<file path="src/rtl/palette_pkg.sv">
// Shared palette definition for the 4-bit indexed frame store.
// The index-to-RGB converter decodes through the same table, so encode and decode stay consistent.
package palette_pkg;

  localparam int PAL_N  = 14;
  localparam int RGB_W  = 24;
  localparam int IDX_W  = 4;
  localparam int ADDR_W = 10;

  typedef logic [RGB_W-1:0] rgb_t;
  typedef logic [IDX_W-1:0] idx_t;

  typedef enum logic [1:0] {
    IDLE  = 2'd0,
    WR_UP = 2'd1,
    WR_LO = 2'd2
  } state_e;

  localparam rgb_t PALETTE [0:PAL_N-1] = '{
    24'h000000, 24'h003366, 24'hFF0000, 24'hFF9F00,
    24'hFFFF00, 24'h33FF00, 24'h009BFF, 24'h6D33FF,
    24'hFFD393, 24'hFF99FF, 24'hFF329F, 24'h999999,
    24'hFF9999, 24'hFFFFFF
  };

  // Indices beyond the table (E, F) decode to black.
  function automatic rgb_t pal_decode(input idx_t idx);
    rgb_t rgb;
    rgb = 24'h000000;
    for (int k = 0; k < PAL_N; k++) begin
      rgb = (idx == idx_t'(k)) ? PALETTE[k] : rgb;
    end
    return rgb;
  endfunction

endpackage

</file>
<file path="src/rtl/palette_match.sv">
// Combinational exact-match lookup of one RGB pixel against the palette.
// Unmatched pixels return index 0 with miss set; 000000 is a genuine hit on index 0.
module palette_match
  import palette_pkg::*;
(
  input  rgb_t rgb_i,
  output idx_t idx_o,
  output logic miss_o
);

  logic [PAL_N-1:0] hit_s;
  idx_t             idx_s;

  // Palette entries are distinct, so at most one hit bit is set and OR-ing is an encoder.
  always_comb begin
    hit_s = '0;
    idx_s = '0;
    for (int k = 0; k < PAL_N; k++) begin
      hit_s[k] = (rgb_i == PALETTE[k]);
      idx_s    = idx_s | ({IDX_W{hit_s[k]}} & idx_t'(k));
    end
  end

  assign idx_o  = idx_s;
  assign miss_o = ~|hit_s;

endmodule

</file>
<file path="src/rtl/palette_encode.sv">
// Encodes two RGB pixels per input word into palette indices and writes them to the
// 2048x4 frame memory: upper pixel to {0,addr}, lower pixel to {1,addr}.
module palette_encode
  import palette_pkg::*;
#(
  parameter int MISS_W = 8
) (
  input  logic              clk,
  input  logic              reset,
  input  logic              in_valid,
  output logic              in_ready,
  input  logic [9:0]        in_addr,
  input  logic [47:0]       in_data,
  output logic              wr_en,
  output logic [10:0]       wr_addr,
  output logic [3:0]        wr_data,
  output logic              busy,
  output logic [MISS_W-1:0] miss_count
);

  localparam logic [MISS_W-1:0] MISS_MAX = '1;

  state_e              state_q, state_d;
  logic [ADDR_W-1:0]   addr_q, addr_d;
  idx_t                idx_up_q, idx_up_d;
  idx_t                idx_lo_q, idx_lo_d;
  logic [MISS_W-1:0]   miss_q, miss_d;

  idx_t                idx_up_s, idx_lo_s;
  logic                miss_up_s, miss_lo_s;
  logic                accept_s;
  logic [1:0]          miss_sum_s;
  logic [MISS_W:0]     miss_ext_s;
  logic [MISS_W-1:0]   miss_sat_s;

  palette_match u_match_up (
    .rgb_i  (in_data[47:24]),
    .idx_o  (idx_up_s),
    .miss_o (miss_up_s)
  );

  palette_match u_match_lo (
    .rgb_i  (in_data[23:0]),
    .idx_o  (idx_lo_s),
    .miss_o (miss_lo_s)
  );

  // Output decode from registered state only; nothing from in_* reaches wr_* here.
  always_comb begin
    in_ready = 1'b0;
    wr_en    = 1'b0;
    wr_addr  = 11'd0;
    wr_data  = 4'd0;
    busy     = 1'b0;
    case (state_q)
      IDLE: begin
        in_ready = 1'b1;
      end
      WR_UP: begin
        wr_en   = 1'b1;
        wr_addr = {1'b0, addr_q};
        wr_data = idx_up_q;
        busy    = 1'b1;
      end
      WR_LO: begin
        in_ready = 1'b1;
        wr_en    = 1'b1;
        wr_addr  = {1'b1, addr_q};
        wr_data  = idx_lo_q;
        busy     = 1'b1;
      end
      default: begin
        in_ready = 1'b0;
      end
    endcase
  end

  assign accept_s   = in_valid & in_ready;
  assign miss_count = miss_q;

  // Saturating add of this word's misses; the extra top bit flags overflow.
  always_comb begin
    miss_sum_s = {1'b0, miss_up_s} + {1'b0, miss_lo_s};
    miss_ext_s = {1'b0, miss_q} + (MISS_W+1)'(miss_sum_s);
    if (miss_ext_s[MISS_W]) begin
      miss_sat_s = MISS_MAX;
    end else begin
      miss_sat_s = miss_ext_s[MISS_W-1:0];
    end
  end

  // Next-state and register-load logic.
  always_comb begin
    state_d  = state_q;
    addr_d   = addr_q;
    idx_up_d = idx_up_q;
    idx_lo_d = idx_lo_q;
    miss_d   = miss_q;
    case (state_q)
      IDLE: begin
        if (accept_s) begin
          state_d = WR_UP;
        end else begin
          state_d = IDLE;
        end
      end
      WR_UP: begin
        state_d = WR_LO;
      end
      WR_LO: begin
        if (accept_s) begin
          state_d = WR_UP;
        end else begin
          state_d = IDLE;
        end
      end
      default: begin
        state_d = IDLE;
      end
    endcase
    if (accept_s) begin
      addr_d   = in_addr;
      idx_up_d = idx_up_s;
      idx_lo_d = idx_lo_s;
      miss_d   = miss_sat_s;
    end else begin
      miss_d   = miss_q;
    end
  end

  // State and datapath registers with synchronous reset.
  always_ff @(posedge clk) begin
    if (reset) begin
      state_q  <= IDLE;
      addr_q   <= '0;
      idx_up_q <= '0;
      idx_lo_q <= '0;
      miss_q   <= '0;
    end else begin
      state_q  <= state_d;
      addr_q   <= addr_d;
      idx_up_q <= idx_up_d;
      idx_lo_q <= idx_lo_d;
      miss_q   <= miss_d;
    end
  end

endmodule

</file>
<file path="config.mk">
export PLATFORM = ihp-sg13g2
export DESIGN_NAME = palette_encode
export DESIGN_NICKNAME = d
export VERILOG_FILES = /design/src/rtl/palette_pkg.sv /design/src/rtl/palette_match.sv /design/src/rtl/palette_encode.sv
export SDC_FILE = /design/constraint.sdc
export NUM_CORES = 1
export LEC_CHECK = 0
export BUFFER_PORTS_ARGS = -buffer_cell sg13g2_buf_2
export CORE_MARGIN = 20
export CORE_UTILIZATION = 48
export DETAILED_ROUTE_END_ITERATION = 8
export GPL_ROUTABILITY_DRIVEN = 1
export GPL_TIMING_DRIVEN = 0
export PLACE_DENSITY = 0.78
export SLEW_MARGIN = 20
export SYNTH_ARGS = -nofsm -noshare
export SYNTH_HDL_FRONTEND = slang
export SYNTH_HIERARCHICAL = 1
export SYNTH_SLANG_ARGS = --single-unit
</file>
<file path="constraint.sdc">
create_clock -name clk -period 1.3 [get_ports clk]
set_input_delay 0.065 -clock clk [delete_from_list [all_inputs] [get_ports clk]]
set_output_delay 0.065 -clock clk [all_outputs]
set_load 0.005 [all_outputs]
</file>
==> metrics.md, run 1 <==
| Metric | Value |
|---|---|
| Total wire length | 11.2 mm |
| P_int | 1480 uW |
| CP max FO | 3 |
| Vias | 2996 |
| RSZ-0062 raised after global routing | true |
| Area growth, synth to finish | 42.3% |
| Total GRT Usage | 8.21% |
| Max-fanout violation count | 0 |
| Routed len/inst | 22.8 um |
| Arrival @ worst endpoint | 1.50 ns |
| Clock transition at path regs | 0.05 ns |
| GPL Wtd Cong | 0.575 |
| Critical-path cell list | buf_8 -> nor4_2 -> and4_1 -> a22oi_1 -> nand3b_1 -> and4_2 -> o21ai_1 -> buf_1 -> a21o_1 -> nor2_2 -> a221oi_1 |
| Crit path kind | input pin to flop |
| Area contributors post-synth | dfrbpq_1 32%, nand2_1 9.1%, nand4_1 7.4% |
| Syn Inst Count | 324 |
| Most common cell after layout, fill and taps aside | buf_2 |
| P_leak | 0.187 uW |
| Rel. slew slack | 90.0% |
| Share of layout cells above drive strength 1 | 28.5% |
| Starting DRT DRC Count | 251 |
| IO Count | 87 |
| Clock latency on the worst-skew pair | 0.20 ns |
| Post-Place Cell Area | 0.00533 sq mm |
| Failing checks | setup timing |
| Average size of a mapped cell | 13.2 sq um |
| CTS H-Tree Depth | 2 |
| Max IR drop VDD | 0.00270 V |
| Initial antenna violation count | 0 |
| NetSw | 342 uW |
| Tot Pwr | 1820 uW |
| Dpl hpwl | 8.61 mm |
| Finished Layout Cells | 492 |
| Slew Viols, Final | 0 |
| Number of routed nets with antenna violations | 0 |
| Least-Margin Pin Slew | 0.252 ns |
| CP max-delay cell | nor4_2 |
| Sw frac | 18.8% |
| Via density | 6.09 |
| Largest net degree at the start of global routing | 9 |
| Pre-Repair DR Iteration Count | 4 |
| Residual DRC | 0 |
| Vias in the first global route | 2849 |
| Final core occ | 71.5% |
| Max incr delay on CP | 0.21 ns |
| PwrDens | 298 mW/mm^2 |
| Synth Cell Area | 0.00429 sq mm |
| Logic pwr share | 16.5% |
| Buf/Inv on CP | 2 |
| Final hold vios | 0 |
| Die W | 135 um |
| Setup tns final | -0.846 ns |
| Antenna cell count | 0 |
| # setup viols final | 9 |
| Synth top area share | 32.0% |
| # Max-Cap Violations | 0 |
| CTS Buffer Depth | 2 |
| Outcome | complete, but fails checks |
| Req. time, crit path | 1.36 ns |
| Total gr overflow | 0 |
| CTS root buf | buf_4 |
| Setup ws final | -0.139 ns |
| Post-synthesis sequential area ratio | 32.0% |
| Worst clock skew | 0.00646 ns |
| CTS tree | built |
| Nets@finish | 555 |
| Flop pwr share | 65.9% |
| Yosys warns | 5 |
| Setup crit end kind | flop |
| Design area | 0.00610 sq mm |
| Clk sinks | 28 |
| Most frequent cells in the layout | 81 x buf_2, 53 x nand2_1, 45 x buf_1 |
| Main synth FF type | dfrbpq_1 |
| Port buffer count | 85 |
| Cells after DPL | 445 |
| Post-synth top area cell | dfrbpq_1 |
| First-pass GRT wire length | 17.2 mm |
| Post-layout minimum cycle time | 1.44 ns |
| Startpoint Class | input pin |
| # rows | 24 |
| CTS buffer count | 5 |
| N_taps | 0 |
| Die ar. | 0.0181 sq mm |
| Cell family with most CP delay | simple AND/OR/NAND/NOR gates |
| Clock group share of total power | 17.5% |
| Number of synthesized register bits | 28 |
| Unique masters post-synth | 34 |
| Initial Utilization | 50.3% |
| Core area | 0.00853 sq mm |
| Die height | 135 um |
| Period utilisation layout | 111% |
| HP Class | input pin to flop |
| Hold Buf Count CTS | 0 |
| Max frequency | 695 MHz |
==> worst reg2reg max path, stage by stage, from the launching register on <==
cell      delay [ns]
dfrbpq_1        0.23
nand2b_2        0.13
buf_2           0.09
buf_1           0.16
buf_2           0.13
buf_1           0.17
nand2_1         0.08
a21oi_1         0.08
==> cells by family after synthesis <==
family	synth area share (%)
other	0.169
DFF	32.0
buffers and inverters	3.34
AOI/OAI and AO/OA	11.3
xor gates and xnor gates	0.338
and+or+nand+nor	52.8
==> through the flow <==
| step | hold slack, ns | worst slack (ns) |
|---|---|---|
| 3_3_place_gp | 0.238 | -0.365 |
| 5_1_grt | 0.0182 | -0.242 |
| 4_1_cts | 0.0130 | -0.0897 |
| 3_5_place_dp | 0.219 | -0.445 |
| 2_1_floorplan | 0.171 | -0.0767 |
| 6_report | 0.0245 | -0.139 |
==> synthesized netlist by cell type, drive strengths merged, types with 7 or more instances <==
master  instances
a21oi          28
and2           21
and4           16
buf             9
dfrbpq         28
inv            12
nand2          54
nand2b          7
nand3          15
nand4          29
nor2           18
nor3           11
nor4           24
o21ai          10
or4             8
==> area by class of cell <==
type                            count  area, sq um
Fill cell                         427         2430
Buffer                              9         78.0
Timing Repair Buffer              136         1410
Inverter                           12         65.3
Sequential cell                    28         1370
Multi-Input combinational cell    274         2900
Tie cell                           28          203
Clock buffer                        5         72.6
==> registers in the layout, summed over array words and instances, names as in the netlist <==
signal,flops
addr_q,10
miss_count,8
idx_up_q,4
idx_lo_q,4
state_q,2
==> path summary, 6_finish.rpt <==
kind	from	end	slack, ns	depth (start not counted)
max reg2reg	state_q[0]	addr_q[6]	0.11	7
max	in_data[39]	miss_count[6]	-0.14	11
min	reset	state_q[1]	0.02	2
min reg2reg	addr_q[9]	addr_q[9]	0.30	2
==> power groups by stage <==
stage                     registers [uW]  clock network [uW]  logic (uW)
after global routing                1200                 359         326
after global placement              1210                   0         227
after floorplan                     1210                   0         100
after detailed placement            1220                   0         242
after CTS                           1200                 327         273
final                               1200                 319         301
==> layer usage <==
metal	track usage (%)	vias to the layer above	routed length, um
Metal1	-	1553	-
Metal2	21.9	1335	5920
Metal3	12.1	108	4790
Metal4	0.0529	0	490
Metal5	0	-	0
==> what timing repair did <==
action,4_1_cts,5_1_grt
pin swaps,23,19
setup endpoints to repair,15,16
cloned,0,0
gates resized for setup,25,13
hold endpoints to repair,0,0
setup buffers,33,10
Note: power is estimated with default switching activity, not from simulation.
==> run 2, diff against run 1 <==
--- a/config.mk
+++ b/config.mk
@@ -5,13 +5,13 @@
 export SDC_FILE = /design/constraint.sdc
 export NUM_CORES = 1
 export LEC_CHECK = 0
-export BUFFER_PORTS_ARGS = -buffer_cell sg13g2_buf_2
 export CORE_MARGIN = 20
-export CORE_UTILIZATION = 48
+export CORE_UTILIZATION = 54
 export DETAILED_ROUTE_END_ITERATION = 8
+export DONT_BUFFER_PORTS = 1
 export GPL_ROUTABILITY_DRIVEN = 1
 export GPL_TIMING_DRIVEN = 0
-export PLACE_DENSITY = 0.78
+export PLACE_DENSITY = 0.73
 export SLEW_MARGIN = 20
 export SYNTH_ARGS = -nofsm -noshare
 export SYNTH_HDL_FRONTEND = slang
==> metrics.md, run 2 (synthesized netlist as in run 1, its figures left out) <==
| Metric | Value |
|---|---|
| Setup tns final | -0.211 ns (+0.635 ns) |
| Total gr overflow | 0 (unchanged) |
| Number of routed nets with antenna violations | 0 (unchanged) |
| Final hold vios | 0 (unchanged) |
| Slew Viols, Final | 0 (unchanged) |
| Rel. slew slack | 90.1% (+0.18 points) |
| Setup crit end kind | flop |
| Routed len/inst | 25.5 um (+12%) |
| Die ar. | 0.0167 sq mm (-7.9%) |
| Design area | 0.00519 sq mm (-15%) |
| CTS H-Tree Depth | 2 (unchanged) |
| Top Layer Used | Metal4 |
| Hold Path Stages | 2 (unchanged) |
| Hold slack | 0.0236 ns (-0.000869 ns) |
| Clock latency on the worst-skew pair | 0.20 ns (about the same) |
| First-pass GRT wire length | 15.7 mm (-8.7%) |
| Sw frac | 16.4% (-2.4 points) |
| Max IR drop VDD | 0.00321 V (+19%) |
| Metal2 wire length | 5.63 mm (-5.0%) |
| Worst clock skew | 0.00705 ns (+0.000587 ns) |
| Register name with the most flops | addr_q |
| Least-Margin Pin Slew | 0.247 ns (-0.00457 ns) |
| Pre-Repair DR Iteration Count | 4 (unchanged) |
| Largest net degree at the start of global routing | 9 (unchanged) |
| CTS root buf | buf_4 |
| # setup viols final | 6 (-3) |
| Flop pwr share | 71.2% (+5.3 points) |
| Final core occ | 70.3% (-1.2 points) |
| # rows | 22 (-8.3%) |
| CTS Buffer Depth | 2 (unchanged) |
| Via density | 6.46 (+6.1%) |
| Metal3 Routed Length | 4.48 mm (-6.5%) |
| Antenna cell count | 0 (unchanged) |
| R2R depth | 7 (unchanged) |
| Nets@finish | 471 (-15%) |
| Initial antenna violation count | 0 (unchanged) |
| Failing checks | setup timing |
| P_int | 1410 uW (-4.6%) |
| Core area | 0.00738 sq mm (-13%) |
| Post-Place Cell Area | 0.00456 sq mm (-14%) |
| Period utilisation layout | 105% (-5.7 points) |
| # Max-Cap Violations | 0 (unchanged) |
| Clock group share of total power | 18.6% (+1.1 points) |
| Metal4 Routed Length | 299 um (-39%) |
| Max FFs per register | 10 (unchanged) |
| Most common cell after layout, fill and taps aside | nand2_1 |
| Clock transition at path regs | 0.05 ns (about the same) |
| GPL Wtd Cong | 0.595 (+3.5%) |
| Crit path kind | input pin to flop |
| PwrDens | 325 mW/mm^2 (+8.9%) |
| Area growth, synth to finish | 21.0% |
| CP max FO | 8 (+5) |
| Residual DRC | 0 (unchanged) |
| Port buffer count | 0 (-100%) |
| Post-layout minimum cycle time | 1.37 ns (-0.0735 ns) |
| HP Class | input pin to flop |
| Logic pwr share | 10.2% (-6.3 points) |
| NetSw | 276 uW (-19%) |
| Initial Utilization | 58.1% (+7.8 points) |
| Number of fillers in the final layout | 395 (-7.5%) |
| CTS tree | built |
| Vias in the first global route | 2532 (-11%) |
| P_leak | 0.153 uW (-18%) |
| Pre-CTS setup slack | -0.376 ns (+0.0687 ns) |
| CTS buffer count | 5 (unchanged) |
| Starting DRT DRC Count | 190 (-24%) |
| Share of layout cells above drive strength 1 | 12.7% (-16 points) |
| Clk sinks | 28 (unchanged) |
| N_taps | 0 (unchanged) |
| Vias | 2636 (-12%) |
| Req. time, crit path | 1.35 ns (about the same) |
| Dpl hpwl | 8.08 mm (-6.2%) |
| Startpoint Class | input pin |
| Total GRT Usage | 8.30% (+0.091 points) |
| Max frequency | 732 MHz (+5.4%) |
| Die height | 129 um (-4.0%) |
| RSZ-0062 raised after global routing | true |
| Setup ws final | -0.0659 ns (+0.0735 ns) |
| Arrival @ worst endpoint | 1.42 ns (-0.08 ns) |
| Die W | 129 um (-4.0%) |
| Outcome | complete, but fails checks |
| Most frequent cells in the layout | 53 x nand2_1, 37 x buf_1, 29 x nand4_1 |
| Total wire length | 10.4 mm (-7.1%) |
| Max-fanout violation count | 0 (unchanged) |
| IO Count | 87 (unchanged) |
-- run 2: final cells by class --
type	count	area, sq um	share of cell area [%]
Buffer	9	78.0	1.50
Clock buffer	5	72.6	1.40
Inverter	12	65.3	1.26
Multi-Input combinational cell	274	2890	55.6
Sequential cell	28	1370	26.4
Tie cell	28	203	3.91
Timing Repair Buffer	52	512	9.86
-- run 2: power groups by stage --
stage               logic, uW  registers [uW]  clock network, uW
floorplan                 100            1210                  0
global placement          122            1220                  0
detailed placement        134            1220                  0
CTS                       164            1200                319
global route              192            1200                346
finish                    172            1200                313
-- run 2: layer usage --
metal   track usage (%)  vias up
Metal2             22.0     1189
Metal5                0        -
Metal3             12.4       65
Metal1                -     1382
Metal4                0        0
-- run 2: final timing paths --
kind	startpoint	end	slack, ns
worst min register to register	addr_q[5]	addr_q[5]	0.30
worst max-delay path	in_data[13]	miss_count[6]	-0.07
worst min-delay path	reset	state_q[1]	0.02
worst max register to register	state_q[0]	addr_q[4]	0.13
-- run 2: through the flow --
stage                     cells  power [uW]
after global routing        408        1740
after global placement      351        1340
after detailed placement    360        1350
after CTS                   400        1680
final                       408        1690
after floorplan             351        1310
-- run 2: worst max-delay path: stages --
cell      delay [ns]
nand3b_1        0.07
buf_2           0.10
or4_1           0.12
nand2_1         0.06
a221oi_1        0.17
and4_2          0.23
buf_1           0.09
nand2_2         0.08
a21oi_2         0.11
buf_8           0.10
nand3_1         0.08
a221oi_1        0.15
-- run 2: repair_timing --
item                                    in CTS  in global routing
pin swaps                                   15                 15
setup buffers                               25                 10
resized for setup                           10                 13
endpoints found under the hold margin       10                  0
hold buffers                                10                  0
endpoints found under the setup margin      13                 21
==> run 3, diff against run 2 <==
--- a/config.mk
+++ b/config.mk
@@ -11,6 +11,7 @@
 export DONT_BUFFER_PORTS = 1
 export GPL_ROUTABILITY_DRIVEN = 1
 export GPL_TIMING_DRIVEN = 0
+export HOLD_SLACK_MARGIN = 0.08
 export PLACE_DENSITY = 0.73
 export SLEW_MARGIN = 20
 export SYNTH_ARGS = -nofsm -noshare
==> metrics.md, run 3 (synthesized netlist as in run 1, its figures left out) <==
| Metric | Value |
|---|---|
| Total GRT Usage | 8.32% (+0.012 points) |
| Port buffer count | 0 (unchanged) |
| Die W | 129 um (unchanged) |
| CTS buffer count | 5 (unchanged) |
| CP max-delay cell | and4_2 |
| R2R depth | 7 (unchanged) |
| Total wire length | 10.4 mm (about the same) |
| Pre-Repair DR Iteration Count | 4 (unchanged) |
| Critical-path cell list | nand3b_1 -> buf_2 -> or4_1 -> nand2_1 -> a221oi_1 -> and4_2 -> buf_1 -> nand2_2 -> a21oi_2 -> buf_8 -> nand3_1 -> a221oi_1 |
| Residual DRC | 0 (unchanged) |
| CP max FO | 8 (unchanged) |
| # setup viols final | 6 (unchanged) |
| Most frequent cells in the layout | 53 x nand2_1, 37 x buf_1, 29 x nand4_1 |
| P_leak | 0.152 uW (-0.51%) |
| Largest net degree at the start of global routing | 9 (unchanged) |
| PwrDens | 324 mW/mm^2 (-0.27%) |
| Arrival @ worst endpoint | 1.42 ns (about the same) |
| CP most frequent cell | a221oi_1 |
| Initial antenna violation count | 0 (unchanged) |
| Starting DRT DRC Count | 209 (+10%) |
| Least-Margin Pin Slew | 0.247 ns (unchanged) |
| Crit Reg-Reg Endpoint | addr_q[4] |
| GPL Wtd Cong | 0.595 (unchanged) |
| HP Class | input pin to flop |
| Nets@finish | 472 (+0.21%) |
| Hold slack | 0.125 ns (+0.102 ns) |
| First-pass GRT wire length | 15.7 mm (+0.18%) |
| # Max-Cap Violations | 0 (unchanged) |
| Die height | 129 um (unchanged) |
| Outcome | complete, but fails checks |
| Number of routed nets with antenna violations | 0 (unchanged) |
| Tot Pwr | 1690 uW (about the same) |
| Max frequency | 733 MHz (about the same) |
| Area growth, synth to finish | 21.4% |
| Hold Path Stages | 4 (+2) |
| Dpl hpwl | 8.08 mm (unchanged) |
| Slew Viols, Final | 0 (unchanged) |
| Clock latency on the worst-skew pair | 0.20 ns (about the same) |
| Reg-to-Reg Start | state_q[0] |
| CTS Buffer Depth | 2 (unchanged) |
| Most common cell after layout, fill and taps aside | nand2_1 |
| Setup crit end kind | flop |
| Initial Utilization | 58.1% (unchanged) |
| Post-layout minimum cycle time | 1.36 ns (-0.00117 ns) |
| Hold wc startpoint | in_data[35] |
| Rel. slew slack | 90.1% (unchanged) |
| CTS tree | built |
| # rows | 22 (unchanged) |
| Register name with the most flops | addr_q |
| CTS root buf | buf_4 |
| Max IR drop VDD | 0.00321 V (about the same) |
| Buf/Inv on CP | 3 (unchanged) |
| Vias | 2633 (-0.11%) |
| Min-Delay Endpoint | idx_up_q[2] |
| Via density | 6.44 (-0.36%) |
| Internal reg-to-reg setup slack | 0.14 ns (about the same) |
| Max incr delay on CP | 0.23 ns (about the same) |
| Cell family with most CP delay | simple AND/OR/NAND/NOR gates |
| Worst clock skew | 0.00640 ns (-0.000646 ns) |
| Max-fanout violation count | 0 (unchanged) |
| Crit path kind | input pin to flop |
| Die ar. | 0.0167 sq mm (unchanged) |
| Antenna cell count | 0 (unchanged) |
| N_taps | 0 (unchanged) |
| Setup tns final | -0.224 ns (-0.0139 ns) |
| Total gr overflow | 0 (unchanged) |
| RSZ-0062 raised after global routing | true |
| Pre-CTS setup slack | -0.376 ns (unchanged) |
| Vias in the first global route | 2537 (+0.20%) |
| Clk sinks | 28 (unchanged) |
| Max FFs per register | 10 (unchanged) |
| Period utilisation layout | 105% (about the same) |
| Core area | 0.00738 sq mm (unchanged) |
| Setup ws final | -0.0647 ns (+0.00117 ns) |
| Final hold vios | 0 (unchanged) |
| IO Count | 87 (unchanged) |
| Clock transition at path regs | 0.05 ns (about the same) |
| Share of layout cells above drive strength 1 | 12.7% (-0.031 points) |
| Req. time, crit path | 1.35 ns (about the same) |
| CTS H-Tree Depth | 2 (unchanged) |
| Routed len/inst | 25.5 um (-0.20%) |
| Failing checks | setup timing |
| Startpoint Class | input pin |
==> run 3: through the flow <==
stage	area, sq um	utilization (%)	cells
after detailed placement	4560	61.8	360
after CTS	5070	68.7	401
after floorplan	4500	-	351
after global placement	4500	60.9	351
final	5210	70.5	409
after global routing	5210	70.5	409
==> run 3: worst max-delay path by stage <==
stage / endpoint / slack [ns] / startpoint / cells after the start
after floorplan: miss_count[3] / -0.08 / in_data[13] / 9
after global placement: miss_count[3] / -0.30 / in_data[7] / 9
after detailed placement: miss_count[3] / -0.38 / in_data[7] / 10
after CTS: miss_count[3] / 0.00008 / in_data[13] / 10
after global routing: miss_count[6] / -0.17 / in_data[13] / 12
final: miss_count[6] / -0.06 / in_data[13] / 12
==> run 3: timing repair <==
item,CTS,global route
hold endpoints to repair,12,0
pin swaps,15,15
gates cloned,0,0
setup endpoints to repair,13,21
hold buffers,11,0
resized for setup,10,13
setup buffers,25,10
==> run 3: final cells by class <==
type	count	area [sq um]
multi-input combinational	274	2890
fill	394	2180
sequential	28	1370
timing repair buffer	53	528
tie	28	203
buffer	9	78.0
clock buffer	5	72.6
inverter	12	65.3
==> run 3: worst reg2reg max path, delay by kind of cell (launching register included) <==
family                 cells  stage delay, ns
and+or+nand+nor            2            0.21
AOI/OAI and AO/OA          1            0.08
DFF                        1            0.22
buffers and inverters      4            0.52
==> run 3: routing by layer <==
layer	vias up	wire, um	track usage, %
Metal4	0	290	0
Metal1	1382	-	-
Metal5	-	0	0
Metal2	1182	5620	22.0
Metal3	69	4500	12.4
==> run 3: power by group <==
| group | switching, uW | total, uW | internal [uW] |
|---|---|---|---|
| Clock | 170 | 312 | 142 |
| Combinational | 95.3 | 174 | 78.4 |
| Sequential | 10.4 | 1200 | 1190 |
| Total | 275 | 1690 | 1410 |
